File: src/rtl/rr_select_encoder.sv
// ============================================================================
// Module   : rr_select_encoder
// Purpose  : Round-robin arbiter with registered channel index, dwell timing
//            and a break-before-make gap.
// Revision : 1.0 - initial release
// ============================================================================
`default_nettype none

module rr_select_encoder #(
  parameter int DWELL_CYCLES = 4,
  parameter int CNT_W        = 8
) (
  input  logic       clk,
  input  logic       rst_n,
  input  logic       en,
  input  logic [3:0] req,
  input  logic       release_i,
  output logic [1:0] sel,
  output logic       sel_valid,
  output logic       grant_done
);

  localparam logic [1:0] ST_IDLE  = 2'd0;
  localparam logic [1:0] ST_GRANT = 2'd1;
  localparam logic [1:0] ST_GAP   = 2'd2;

  localparam logic [CNT_W-1:0] c_dwell_load = CNT_W'(DWELL_CYCLES - 1);

  logic [1:0]       r_state;
  logic [1:0]       w_state_nxt;
  logic [CNT_W-1:0] r_cnt;
  logic [CNT_W-1:0] w_cnt_nxt;
  logic [1:0]       r_ptr;
  logic [1:0]       w_ptr_nxt;
  logic [1:0]       w_sel_nxt;
  logic             w_valid_nxt;
  logic             w_done_nxt;
  logic [1:0]       w_pick;
  logic             w_any_req;
  logic             w_complete;

  assign w_any_req  = |req;
  assign w_complete = (r_cnt == '0) || release_i;

  // Walk from the lowest-priority slot upward so the nearest hit after ptr wins.
  always_comb begin
    w_pick = 2'b00;
    for (int k = 4; k >= 1; k--) begin
      if (req[r_ptr + 2'(k)]) begin
        w_pick = r_ptr + 2'(k);
      end
    end
  end

  // State and registered outputs
  always_ff @(posedge clk or negedge rst_n) begin
    if (!rst_n) begin
      r_state    <= ST_IDLE;
      r_cnt      <= '0;
      r_ptr      <= 2'b11;
      sel        <= 2'b00;
      sel_valid  <= 1'b0;
      grant_done <= 1'b0;
    end else begin
      r_state    <= w_state_nxt;
      r_cnt      <= w_cnt_nxt;
      r_ptr      <= w_ptr_nxt;
      sel        <= w_sel_nxt;
      sel_valid  <= w_valid_nxt;
      grant_done <= w_done_nxt;
    end
  end

  // Next-state logic
  always_comb begin
    w_state_nxt = ST_IDLE;
    case (r_state)
      ST_IDLE: begin
        if (en && w_any_req) begin
          w_state_nxt = ST_GRANT;
        end else begin
          w_state_nxt = ST_IDLE;
        end
      end
      ST_GRANT: begin
        if (!en) begin
          w_state_nxt = ST_IDLE;
        end else if (w_complete) begin
          w_state_nxt = ST_GAP;
        end else begin
          w_state_nxt = ST_GRANT;
        end
      end
      ST_GAP: begin
        w_state_nxt = ST_IDLE;
      end
      default: begin
        w_state_nxt = ST_IDLE;
      end
    endcase
  end

  // Output / datapath next values; abort outranks completion in GRANT.
  always_comb begin
    w_sel_nxt   = sel;
    w_valid_nxt = sel_valid;
    w_done_nxt  = 1'b0;
    w_cnt_nxt   = r_cnt;
    w_ptr_nxt   = r_ptr;
    case (r_state)
      ST_IDLE: begin
        if (en && w_any_req) begin
          w_sel_nxt   = w_pick;
          w_valid_nxt = 1'b1;
          w_cnt_nxt   = c_dwell_load;
        end
      end
      ST_GRANT: begin
        if (!en) begin
          w_valid_nxt = 1'b0;
        end else if (w_complete) begin
          w_valid_nxt = 1'b0;
          w_done_nxt  = 1'b1;
          w_ptr_nxt   = sel;
        end else begin
          w_cnt_nxt = r_cnt - CNT_W'(1);
        end
      end
      ST_GAP: begin
        w_valid_nxt = 1'b0;
      end
      default: begin
        w_valid_nxt = 1'b0;
      end
    endcase
  end

endmodule

`default_nettype wire

File: config.mk
export PLATFORM = asap7
export DESIGN_NAME = rr_select_encoder
export DESIGN_NICKNAME = d
export VERILOG_FILES = /design/src/rtl/rr_select_encoder.sv
export SDC_FILE = /design/constraint.sdc
export NUM_CORES = 1
export LEC_CHECK = 0
export BUFFER_PORTS_ARGS = -buffer_cell BUFx2_ASAP7_75t_R
export CORE_MARGIN = 1.5
export CORE_UTILIZATION = 47
export CORNER = BC
export CTS_BUF_LIST = BUFx16f_ASAP7_75t_R
export CTS_CLUSTER_SIZE = 20
export DETAILED_ROUTE_END_ITERATION = 12
export PLACE_DENSITY = 0.74
export SETUP_SLACK_MARGIN = 10.0
export SYNTH_ARGS = -nofsm -noshare
export SYNTH_HDL_FRONTEND = slang
export SYNTH_SLANG_ARGS = --single-unit
File: constraint.sdc
# times in ps, capacitances in fF
create_clock -name clk -period 180 [get_ports clk]
set_clock_uncertainty 10 [all_clocks]
set_input_delay 9 -clock clk [delete_from_list [all_inputs] [get_ports clk]]
set_output_delay 9 -clock clk [all_outputs]
set_load 0.5 [all_outputs]
Word-level counts from Yosys, hierarchy flattened --
Cells that the tools add are included.
Storage, ports and cells: flip-flop bits (word level) 16, input port bits 8, logic and storage cells 56
Operators by class: reduce and logical (&&, ||, !) cells 10, equal/unequal tests 5, mux-type cells 27, $add $sub $neg 4, magnitude comparators 4
Operators by type and width (count):
- $mux W8 | 3
- $pmux W8 S2 | 1
- $lt A2 B3 Y1 const B | 4
- $mux W2 | 6
- $mux W1 | 11
- $bmux W1 S2 | 4
- $logic_not A8 Y1 | 1
- $sub A8 B1 Y8 const B | 1
- $ne A2 B2 Y1 const B | 3
- $add A2 B2 Y2 const B | 2
- $pmux W2 S2 | 1
- $reduce_and A2 Y1 | 2
- $reduce_and A4 Y1 | 1
- $reduce_or A4 Y1 | 1
- $ne A3 B3 Y1 const B | 1
- $reduce_and A3 Y1 | 1
- $add A2 B1 Y2 const B | 1
- $eq A2 B1 Y1 const B | 1
- $logic_not A2 Y1 | 1
- $pmux W1 S2 | 1
- $reduce_bool A2 Y1 | 1
- $logic_and A1 B1 Y1 | 1
- $logic_or A1 B1 Y1 | 1

Logic depth before layout (Yosys ltp) --
Gate-level depths: netlist of the first run.
depth after elaboration 6, gate-level depth with buffers 4, mapped depth without buffers 4

Worst setup path after synthesis of the first run --
OpenSTA, ideal clock, no wires.
path type register -> register, from reg, netlist name grant_done, to reg r_cnt[0], buffers on the path 0, cell stages (with the launch flop) 5, slack 16.4 ps, arrival 138.6 ps, cells stage by stage DFFASRHQNx1 AND3x1 NAND2x1 OA211x2 AOI21x1
RTL lines:
- to (signal assigned) | line 66 | r_cnt <= w_cnt_nxt;
- to (decl) | line 31 | logic [CNT_W-1:0] r_cnt;

Worst setup path in the final report of the first run --
from reg r_cnt[2], to reg r_cnt[4]
On the way: cells in the longest elaborated chain, start to end 4
Ends and longest elaborated chain (line):
- $sub A8 B1 Y8 or $logic_not A8 Y1 (tied branches) | 126, 43
- $mux W8 or $logic_or A1 B1 Y1 (tied branches) | 121, 43
- $mux W8 or $ne A2 B2 Y1 (tied branches)
- $pmux W8 S2 or $reduce_and A4 Y1 (tied branches)
Parallel ways exist; a longest one is shown, timed or not. The select of a mux whose other input is x is not followed. A chain may end at the register's enable or synchronous reset.

==> impl_metrics.csv, run 1 <==
group,metric,value,unit
worst_setup_path,path_cells,"AND3x1 -> AND5x2 -> AND4x1 -> AO21x1",
die,dieArea,68.5,µm²
worst_setup_path,cp.required,185,ps
clocking,clkTransAtPathRegs,8,ps
pwr,totalPowerFinal,0.000566,W
outcome,status,"completed",
worst_setup_path,cp-start-kind,"flip-flop",
logic_synthesis,yosys.area.top_type_share,0.434,
logic_synthesis,synth-xor-area-share,0,
grt,grtUsageTotal,0.0460,
logic_synthesis,yosys_most_used_dff,"DFFASRHQNx1",
place,port_buffers,11,
clocking,cts-htree-levels,1,
run,drv_cap,0,
detailed_routing,drtIter0Drc,27,
cells_and_area,antenna_cells,0,
sta,fmax,6060,MHz
detailed_routing,vias,1049,
die,rows,19,
detailed_routing,vias_per_cell,6.10,
worst_hold_path,hp-start,"req[2]",
grt,grt_first_pass_wirelength,410,µm
pwr,ir_drop,14.2,mV
worst_setup_path,slowest_stage,"DFFASRHQNx1",
worst_setup_path,worst_ep_arrival_time,170,ps
clocking,cts-root-buf,"BUFx16f",
worst_setup_path,r2r_start,"r_cnt[2]$_DFFE_PN0P_",
clocking,cts_max_path_buffers,2,
grt,first_global_vias,949,
sta,tightest_slew,52.0,ps
logic_synthesis,synth_most_common_cell,"INVx1",
clocking,cts_tree,"done",
detailed_routing,drt_pass1_iterations,4,
cells_and_area,stdcell_count,172,
logic_synthesis,yosysTopAreaCell,"DFFASRHQNx1",
logic_synthesis,synth_top_cells_by_count,"19 x INVx1, 15 x DFFASRHQNx1, 8 x AND3x1",
grt,grt_max_degree,16,
clocking,numCtsBuffers,3,
logic_synthesis,synth_fa_ha_area_frac,0,
place,dp.cells,160,
sta,fin_tns_setup,0,ps
logic_synthesis,synth.yosys.seq_area_share,0.434,
sta,slew_headroom,0.837,
die,start_util,0.487,
logic_synthesis,synth_area_leaders,"DFFASRHQNx1 43%, INVx1 6.3%, AND3x1 5.3%",
logic_synthesis,ys_warn_count,1,
detailed_routing,wl,260,µm
worst_setup_path,r2r_slack,15,ps
worst_setup_path,end_kind,"flip-flop",
detailed_routing,drc,0,
cells_and_area,layout-drive-gt1-share,0.328,
worst_setup_path,critPathTopFamily,"simple AND/OR/NAND/NOR gates",
logic_synthesis,synth-seq-cells,15,
worst_setup_path,reg2reg_depth,4,
die,coreArea,26.9,µm²
detailed_routing,antenna_left,0,
worst_hold_path,holdCritPathClass,"input pin to flip-flop",
worst_setup_path,startpoint,"r_cnt[2]$_DFFE_PN0P_",
sta,hold_viol,0,
logic_synthesis,synth.distinct_cells,30,
worst_setup_path,cp_max_fo,4,
cells_and_area,layout-area-overhead-vs-synth,33.9,%
logic_synthesis,syn_inst,96,
worst_setup_path,critical_path_class,"flip-flop to flip-flop",
die,io_pins,12,
clocking,clock_sinks,15,
clocking,clock_latency,28,ps
sta,setup_violations,0,
cells_and_area,fin_nets,143,
pwr,power_density,32300,mW/mm²
detailed_routing,routedWlPerCell,1.51,µm
die,die_h,8.28,µm
place,gp_congestion,0.520,
sta,grt_setup_unrepaired,"no",
worst_setup_path,crit_buf_inv,0,
sta,min_period,165,ps
place,dpl.hpwl,193,µm
sta,fin_crit_sh,0.917,
logic_synthesis,synthSimpleGateAreaFrac,0.254,
worst_hold_path,min_path_cells,5,
pwr,power.leakage,8.85,nW
worst_setup_path,reg2reg_to,"r_cnt[4]$_DFFE_PN0P_",
logic_synthesis,synth_comb_area_leader,"simple AND/OR/NAND/NOR gates",
logic_synthesis,synth_compound_area_frac,0.241,
logic_synthesis,netlist_area,13.1,µm²
worst_setup_path,max_stage_delay,46,ps
worst_hold_path,worst_hold_path.endpoint,"sel[0]$_DFFE_PN0P_",
logic_synthesis,avgSynthCellArea,0.136,µm²
die,die_w,8.28,µm
grt,grt_overflow,0,
sta,slew_viol_final,0,
logic_synthesis,async_reset_ff_frac,1.00,
## tightest hold or removal path: cells and delay by family
family                 cells  cell delay [ps]
AOI/OAI and AO/OA          2               12
buffers and inverters      3               29
## metal layers
metal	track usage	routed length, µm	vias to the layer above
M4	0.0194	27	12
M5	0.0142	8	0
M1	-	-	403
M7	0	0	-
M2	0.0999	92	559
M3	0.0901	132	75
M6	0	0	0
## how the worst max path moves through the flow
stage / slack, ps / depth (start not counted) / endpoint
6_report: 15 / 4 / r_cnt[4]$_DFFE_PN0P_
5_1_grt: 12 / 4 / r_cnt[4]$_DFFE_PN0P_
4_1_cts: 11 / 4 / r_cnt[4]$_DFFE_PN0P_
3_5_place_dp: 12 / 4 / r_cnt[4]$_DFFE_PN0P_
3_3_place_gp: 13 / 4 / r_cnt[4]$_DFFE_PN0P_
2_1_floorplan: 16 / 4 / r_cnt[0]$_DFFE_PN0P_
## where the power goes
group / leakage [nW] / internal [W] / switching, W
Sequential: 1.67 / 0.000146 / 0.0000313
Combinational: 6.17 / 0.0000889 / 0.0000907
Clock: 1.01 / 0.000154 / 0.0000556
Total: 8.85 / 0.000388 / 0.000178
## cell type report
| type | count | area, µm² |
|---|---|---|
| Clock buffer | 3 | 0.962 |
| Inverter | 20 | 0.889 |
| Clock inverter | 1 | 0.0583 |
| Tie cell | 15 | 0.656 |
| Multi-Input combinational cell | 60 | 6.65 |
| Sequential cell | 15 | 5.69 |
| Timing Repair Buffer | 20 | 1.52 |
| Tap cell | 38 | 1.11 |
| Fill cell | 136 | 9.35 |
## timing repair
action / in CTS / in global routing
hold endpoints to repair: 19 / 0
gates cloned: 0 / 0
hold buffers: 5 / 0
pin swaps: 0 / 0
setup endpoints to repair: 1 / 2
setup buffers: 1 / 2
gates resized for setup: 0 / 1
## sequential cells by signal (all words and copies together) (netlist names)
signal / cells
sel: 2
r_ptr: 2
r_cnt: 8
r_state: 1
grant_done: 1
sel_valid: 1
## metrics by stage
stage	utilization	setup WS (ps)	cell area, µm²	hold WS [ps]
after floorplan	-	16.4	13.7	-26.8
after global routing	0.652	11.9	17.5	4.37
after global placement	0.584	13.4	15.7	4.42
after CTS	0.639	10.5	17.2	1.65
after detailed placement	0.584	11.8	15.7	4.66
final	0.652	14.9	17.5	1.96
## cell usage in the layout, fill, tap and decap left out, drive strengths merged
cell / netlist / layout
INV: 20 / 21
AO32: 1 / 1
AO221: 1 / 1
AND4: 4 / 4
NOR2: 3 / 3
AO22: 2 / 2
AND2: 6 / 6
AO21: 6 / 6
AOI21: 5 / 5
BUF: 0 / 23
OA222: 1 / 1
AND5: 1 / 1
AO31: 1 / 1
TIEHI: 1 / 15
OR3: 3 / 3
NAND2: 3 / 3
DFFASRHQN: 15 / 15
NAND3: 1 / 1
OR5: 1 / 1
AND3: 8 / 8
AOI22: 1 / 1
OA211: 5 / 5
OR4: 4 / 4
OAI21: 3 / 3
## kinds of logic (layout without fill, tap and decap cells)
kind of cell / count (synthesis) / in the layout
AO/OA/AOI/OAI: 26 / 26
other: 1 / 15
buffers and inverters: 20 / 44
AND/OR/NAND/NOR: 34 / 34
flip-flops: 15 / 15
Power figures use the tool's default switching activity.
==> inputs of run 2 (changes only) <==
--- a/config.mk
+++ b/config.mk
@@ -5,6 +5,7 @@
 export SDC_FILE = /design/constraint.sdc
 export NUM_CORES = 1
 export LEC_CHECK = 0
+export ABC_AREA = 1
 export BUFFER_PORTS_ARGS = -buffer_cell BUFx2_ASAP7_75t_R
 export CORE_MARGIN = 1.5
 export CORE_UTILIZATION = 47
==> impl_metrics.csv, run 2 <==
group,metric,value,unit
place,dp_slack,-7.08,ps
worst_setup_path,cp_max_fo,3,
sta,slew_viol_final,0,
detailed_routing,drc,0,
sta,fin_crit_sh,1.02,
worst_setup_path,worst_ep_arrival_time,187,ps
logic_synthesis,synth.yosys.seq_area_share,0.380,
die,dieArea,74.7,µm²
detailed_routing,drtIter0Drc,20,
outcome,violations,"setup timing",
logic_synthesis,async_reset_ff_frac,1.00,
worst_setup_path,critical_path_class,"flip-flop to flip-flop",
worst_setup_path,path_cells,"NAND2x2 -> NOR2x2 -> AND2x4 -> AOI21x1 -> NAND2x2 -> BUFx3 -> AO21x1 -> NAND2x1",
detailed_routing,dr_wl_m3,155,µm
place,dp.cells,194,
logic_synthesis,yosys_most_used_dff,"DFFASRHQNx1",
clocking,cts-root-buf,"BUFx16f",
place,gp_congestion,0.473,
cells_and_area,final_cell_area,21.9,µm²
clocking,cts-htree-levels,1,
pwr,power_density,52400,mW/mm²
worst_setup_path,cp.required,183,ps
logic_synthesis,synth_most_common_cell,"NAND2x1",
cells_and_area,top_register,"r_cnt",
place,port_buffers,11,
die,rows,20,
detailed_routing,drt_pass1_iterations,2,
worst_setup_path,max_stage_delay,47,ps
grt,grt_overflow,0,
grt,first_global_vias,1143,
detailed_routing,routedWlPerCell,1.37,µm
grt,grtUsageTotal,0.0488,
logic_synthesis,synth.distinct_cells,23,
cells_and_area,stdcell_count,210,
die,die_w,8.64,µm
detailed_routing,wl,287,µm
cells_and_area,layout-drive-gt1-share,0.441,
detailed_routing,route.m4.wl,17,µm
logic_synthesis,ys_warn_count,1,
cells_and_area,final_util,0.721,
logic_synthesis,yosys.area.top_type_share,0.380,
cells_and_area,nFillCells,140,
sta,tightest_slew,50.8,ps
cells_and_area,layout-area-overhead-vs-synth,46.2,%
sta,hold_viol,0,
logic_synthesis,avgSynthCellArea,0.137,µm²
sta,fmax,5430,MHz
place,placed_cell_area,19.6,µm²
grt,grt_max_degree,16,
die,coreArea,30.3,µm²
place,dpl.hpwl,214,µm
clocking,clock_latency,28,ps
logic_synthesis,yosysTopAreaCell,"DFFASRHQNx1",
logic_synthesis,netlist_area,15.0,µm²
clocking,numCtsBuffers,3,
outcome,status,"finished with violations",
worst_setup_path,crit_top_cell,"NAND2x2",
die,io_pins,12,
sta,min_period,184,ps
clocking,cts_max_path_buffers,2,
clocking,cts_tree,"done",
cells_and_area,final_cell_mix,"28 x BUFx3, 15 x INVx1, 15 x DFFASRHQNx1, 15 x TIEHIx1, 14 x BUFx2",
logic_synthesis,syn_inst,109,
sta,slew_headroom,0.841,
run,drv_cap,0,
clocking,clkTransAtPathRegs,7,ps
detailed_routing,wl_m2,110,µm
sta,setup_ws,-4.15,ps
cells_and_area,largest_reg_flops,8,
worst_setup_path,slowest_stage,"DFFASRHQNx1",
logic_synthesis,synth_top_cells_by_count,"17 x NAND2x1, 16 x INVx1, 15 x DFFASRHQNx1",
sta,setup_violations,8,
cells_and_area,antenna_cells,0,
detailed_routing,antenna_left,0,
worst_setup_path,end_kind,"flip-flop",
worst_hold_path,holdCritPathClass,"input pin to flip-flop",
detailed_routing,vias,1123,
die,start_util,0.493,
cells_and_area,fin_nets,179,
detailed_routing,vias_per_cell,5.35,
pwr,ir_drop,30.2,mV
pwr,power.leakage,13.0,nW
clocking,clock_sinks,15,
worst_setup_path,cp-start-kind,"flip-flop",
cells_and_area,reg_top3,"r_cnt (8), r_ptr (2), sel (2)",
grt,grt_first_pass_wirelength,491,µm
cells_and_area,layout_commonest_cell,"BUFx3",
logic_synthesis,synth_area_leaders,"DFFASRHQNx1 38%, NAND2x1 9.9%, AOI21x1 7.0%",
sta,grt_setup_unrepaired,"yes",
logic_synthesis,synth-seq-cells,15,
die,die_h,8.64,µm
## run 2: what timing repair did
item	CTS	global route
endpoints found under the hold margin	15	0
setup buffers	8	1
endpoints found under the setup margin	12	13
pin swaps	17	11
hold buffers	3	0
cloned	0	0
resized for setup	4	2
## run 2: report_power, final
group,internal (W),total (W),switching [W]
logic,0.000364,0.000735,0.000371
registers,0.000171,0.000204,0.0000329
clock network,0.000153,0.000206,0.0000528
total,0.000688,0.00115,0.000457
## run 2: cell families after synthesis
logic type                Yosys count  share of synthesized area
buffers and inverters              17                     0.0517
DFF                                15                      0.380
and+or+nand+nor                    42                      0.275
other                               1                    0.00292
AOI/OAI and AO/OA                  27                      0.215
xor gates and xnor gates            7                     0.0750
## run 2: final cells by class
cell class / count / area [µm²] / area share
Clock buffer: 3 / 0.962 / 0.0440
Timing Repair Buffer: 44 / 3.76 / 0.172
Tie cell: 15 / 0.656 / 0.0300
Tap cell: 40 / 1.17 / 0.0533
Clock inverter: 1 / 0.0437 / 0.00200
Multi-Input combinational cell: 76 / 8.81 / 0.403
Sequential cell: 15 / 5.69 / 0.260
Inverter: 16 / 0.787 / 0.0360
## run 2: final timing paths
path | startpoint | depth (start not counted) | slack, ps | to
hold / removal | en | 3 | 5 | sel[1]$_DFFE_PN0P_
setup / recovery | r_cnt[0]$_DFFE_PN0P_ | 8 | -4 | sel_valid$_DFFE_PN0P_
setup reg to reg | r_cnt[0]$_DFFE_PN0P_ | 8 | -4 | sel_valid$_DFFE_PN0P_
hold reg to reg | sel[1]$_DFFE_PN0P_ | 1 | 31 | sel[1]$_DFFE_PN0P_
min in group asynchronous | rst_n | 4 | 10 | r_cnt[5]$_DFFE_PN0P_
max in group asynchronous | rst_n | 4 | 119 | r_ptr[1]$_DFFE_PN1P_
## run 2: worst max-delay path: cells and delay by family (launching register included)
kind | cells | cell delay, ps
AND/OR/NAND/NOR | 5 | 62
AO/OA/AOI/OAI | 2 | 33
buffers and inverters | 1 | 15
flip-flops | 1 | 47
## run 2: layer usage
| layer | global-route usage | part of all wire | vias up |
|---|---|---|---|
| M2 | 0.107 | 0.38 | 613 |
| M4 | 0.0166 | 0.059 | 5 |
| M3 | 0.103 | 0.54 | 46 |
| M5 | 0.00872 | 0.010 | 0 |
| M7 | 0 | 0 | - |
| M1 | - | - | 459 |
| M6 | 0 | 0 | 0 |
## run 2: stage by stage
step                      power, W  setup TNS [ps]  hold WS [ps]
after detailed placement  0.000861           -45.2          4.89
after floorplan           0.000718            -145         -26.8
final                      0.00115           -14.1          4.67
after CTS                  0.00114           -4.25          4.31
after global placement    0.000854           -21.8          4.94
after global routing       0.00118           -75.0          4.93
==> inputs of run 3 (changes only) <==
--- a/config.mk
+++ b/config.mk
@@ -7,14 +7,18 @@
 export LEC_CHECK = 0
 export ABC_AREA = 1
 export BUFFER_PORTS_ARGS = -buffer_cell BUFx2_ASAP7_75t_R
+export CELL_PAD_IN_SITES_DETAIL_PLACEMENT = 0
+export CELL_PAD_IN_SITES_GLOBAL_PLACEMENT = 2
 export CORE_MARGIN = 1.5
-export CORE_UTILIZATION = 47
+export CORE_UTILIZATION = 39
 export CORNER = BC
 export CTS_BUF_LIST = BUFx16f_ASAP7_75t_R
 export CTS_CLUSTER_SIZE = 20
 export DETAILED_ROUTE_END_ITERATION = 12
-export PLACE_DENSITY = 0.74
+export GPL_TIMING_DRIVEN = 0
+export PLACE_DENSITY = 0.86
 export SETUP_SLACK_MARGIN = 10.0
+export SKIP_CTS_REPAIR_TIMING = 1
 export SYNTH_ARGS = -nofsm -noshare
 export SYNTH_HDL_FRONTEND = slang
 export SYNTH_SLANG_ARGS = --single-unit
==> impl_metrics.csv, run 3 (synthesis gave the netlist of run 2 again) <==
group,metric,value,unit
detailed_routing,drc,0,
detailed_routing,vias_per_cell,5.36,
die,dieArea,84.5,µm²
sta,setup_ws,-18.8,ps
detailed_routing,wl,265,µm
worst_setup_path,cp.required,182,ps
die,die_w,9.19,µm
outcome,status,"finished with violations",
cells_and_area,layout-area-overhead-vs-synth,38.0,%
worst_setup_path,path_cells,"NAND2x2 -> NOR2x2 -> AND2x4 -> AOI21x1 -> NAND2x2 -> NAND2x2 -> BUFx6f -> OAI22x1",
pwr,power.leakage,11.4,nW
clocking,cts-root-buf,"BUFx16f",
sta,min_period,199,ps
worst_hold_path,worst_hold_path.endpoint,"grant_done$_DFF_PN0_",
worst_setup_path,critPathTopFamily,"simple AND/OR/NAND/NOR gates",
grt,grt_first_pass_wirelength,417,µm
clocking,numCtsBuffers,3,
worst_hold_path,min_path_cells,4,
die,die_h,9.19,µm
sta,slew_headroom,0.814,
clocking,cts_tree,"done",
worst_setup_path,r2r_start,"r_cnt[0]$_DFFE_PN0P_",
sta,fin_crit_sh,1.10,
worst_setup_path,end_kind,"flip-flop",
sta,fmax,5030,MHz
die,io_pins,12,
sta,hold_viol,0,
die,start_util,0.409,
cells_and_area,top_register,"r_cnt",
die,coreArea,36.6,µm²
worst_setup_path,critical_path_class,"flip-flop to flip-flop",
worst_setup_path,r2r_slack,-19,ps
worst_setup_path,slowest_stage,"DFFASRHQNx1",
run,drv_cap,0,
grt,grt_max_degree,16,
clocking,cts-htree-levels,1,
place,dpl.hpwl,199,µm
worst_hold_path,hp-start,"release_i",
place,dp_slack,-37.7,ps
cells_and_area,largest_reg_flops,8,
worst_setup_path,reg2reg_to,"r_cnt[6]$_DFFE_PN0P_",
cells_and_area,final_cell_mix,"15 x NAND2x1, 15 x DFFASRHQNx1, 15 x TIEHIx1",
cells_and_area,antenna_cells,0,
detailed_routing,routedWlPerCell,1.33,µm
grt,grt_overflow,0,
clocking,clock_latency,28,ps
sta,grt_setup_unrepaired,"yes",
outcome,violations,"setup timing",
worst_hold_path,holdCritPathClass,"input pin to flip-flop",
worst_setup_path,cp-start-kind,"flip-flop",
detailed_routing,antenna_left,0,
sta,hold_ws,1.96,ps
detailed_routing,drt_pass1_iterations,2,
worst_setup_path,reg2reg_depth,8,
worst_setup_path,cp_max_fo,6,
grt,first_global_vias,951,
detailed_routing,drtIter0Drc,20,
sta,fin_tns_setup,-155,ps
place,port_buffers,11,
worst_setup_path,crit_buf_inv,1,
place,gp_congestion,0.478,
grt,grtUsageTotal,0.0369,
worst_setup_path,max_stage_delay,55,ps
clocking,cts_max_path_buffers,2,
cells_and_area,layout-drive-gt1-share,0.385,
worst_setup_path,crit_top_cell,"NAND2x2",
clocking,clock_sinks,15,
pwr,power_density,52000,mW/mm²
sta,slew_viol_final,0,
worst_setup_path,worst_ep_arrival_time,201,ps
cells_and_area,fin_nets,165,
cells_and_area,reg_top3,"r_cnt (8), r_ptr (2), sel (2)",
sta,tightest_slew,59.6,ps
pwr,ir_drop,11.9,mV
die,rows,22,
clocking,clkTransAtPathRegs,7,ps
detailed_routing,vias,1072,
sta,setup_violations,11,
[run 3: changes by cell type in the layout (fill, tap and decap cells not counted)]
cell | before | now
INVx1 | 15 | 14
NAND2x1 | 12 | 15
NOR2x2 | 1 | 2
NOR2x1 | 6 | 5
NAND2x2 | 9 | 6
INVx2 | 0 | 2
BUFx3 | 28 | 14
INVx3 | 1 | 0
[run 3: per-layer routing]
layer,GRT usage,part of all wire,routed length (µm),up-vias
M7,0,0,0,-
M5,0.00881,0.019,5,0
M2,0.0899,0.43,113,601
M6,0,0,0,0
M1,-,-,-,431
M4,0.0161,0.060,16,5
M3,0.0659,0.49,130,35
[run 3: worst min-delay path, stage by stage]
cell	delay, ps
BUFx2	11
AOI21x1	7
BUFx3	14
NOR2x2	9
[run 3: where the power goes]
group	internal, W	leakage, nW	switching (W)
sequential	0.000171	1.66	0.0000505
clock	0.000154	1.01	0.0000543
combinational	0.000315	8.72	0.000328
total	0.000640	11.4	0.000433
[run 3: cell type report]
cell class,instances,area (µm²)
clock inverter,1,0.0583
sequential,15,5.69
timing repair buffer,29,2.39
tap,44,1.28
buffer,1,0.146
tie,15,0.656
inverter,16,0.773
fill,206,15.9
multi-input combinational,76,8.69
clock buffer,3,0.962
[run 3: worst max path at each step]
stage,to,cells past startpoint,start
final,r_cnt[6]$_DFFE_PN0P_,8,r_cnt[0]$_DFFE_PN0P_
after global routing,r_cnt[6]$_DFFE_PN0P_,8,r_cnt[0]$_DFFE_PN0P_
after CTS,r_cnt[0]$_DFFE_PN0P_,8,r_cnt[0]$_DFFE_PN0P_
after detailed placement,r_cnt[0]$_DFFE_PN0P_,8,r_cnt[0]$_DFFE_PN0P_
after global placement,r_cnt[0]$_DFFE_PN0P_,8,r_cnt[0]$_DFFE_PN0P_
after floorplan,r_cnt[0]$_DFFE_PN0P_,8,r_cnt[0]$_DFFE_PN0P_
[run 3: metrics by stage]
step / power, W / cell area, µm² / utilization / cells
final: 0.00107 / 20.6 / 0.565 / 200
after global routing: 0.00111 / 20.6 / 0.565 / 200
after CTS: 0.000987 / 19.0 / 0.519 / 182
after detailed placement: 0.000777 / 18.0 / 0.491 / 178
after global placement: 0.000772 / 18.0 / 0.491 / 178
after floorplan: 0.000718 / 15.9 / - / 123
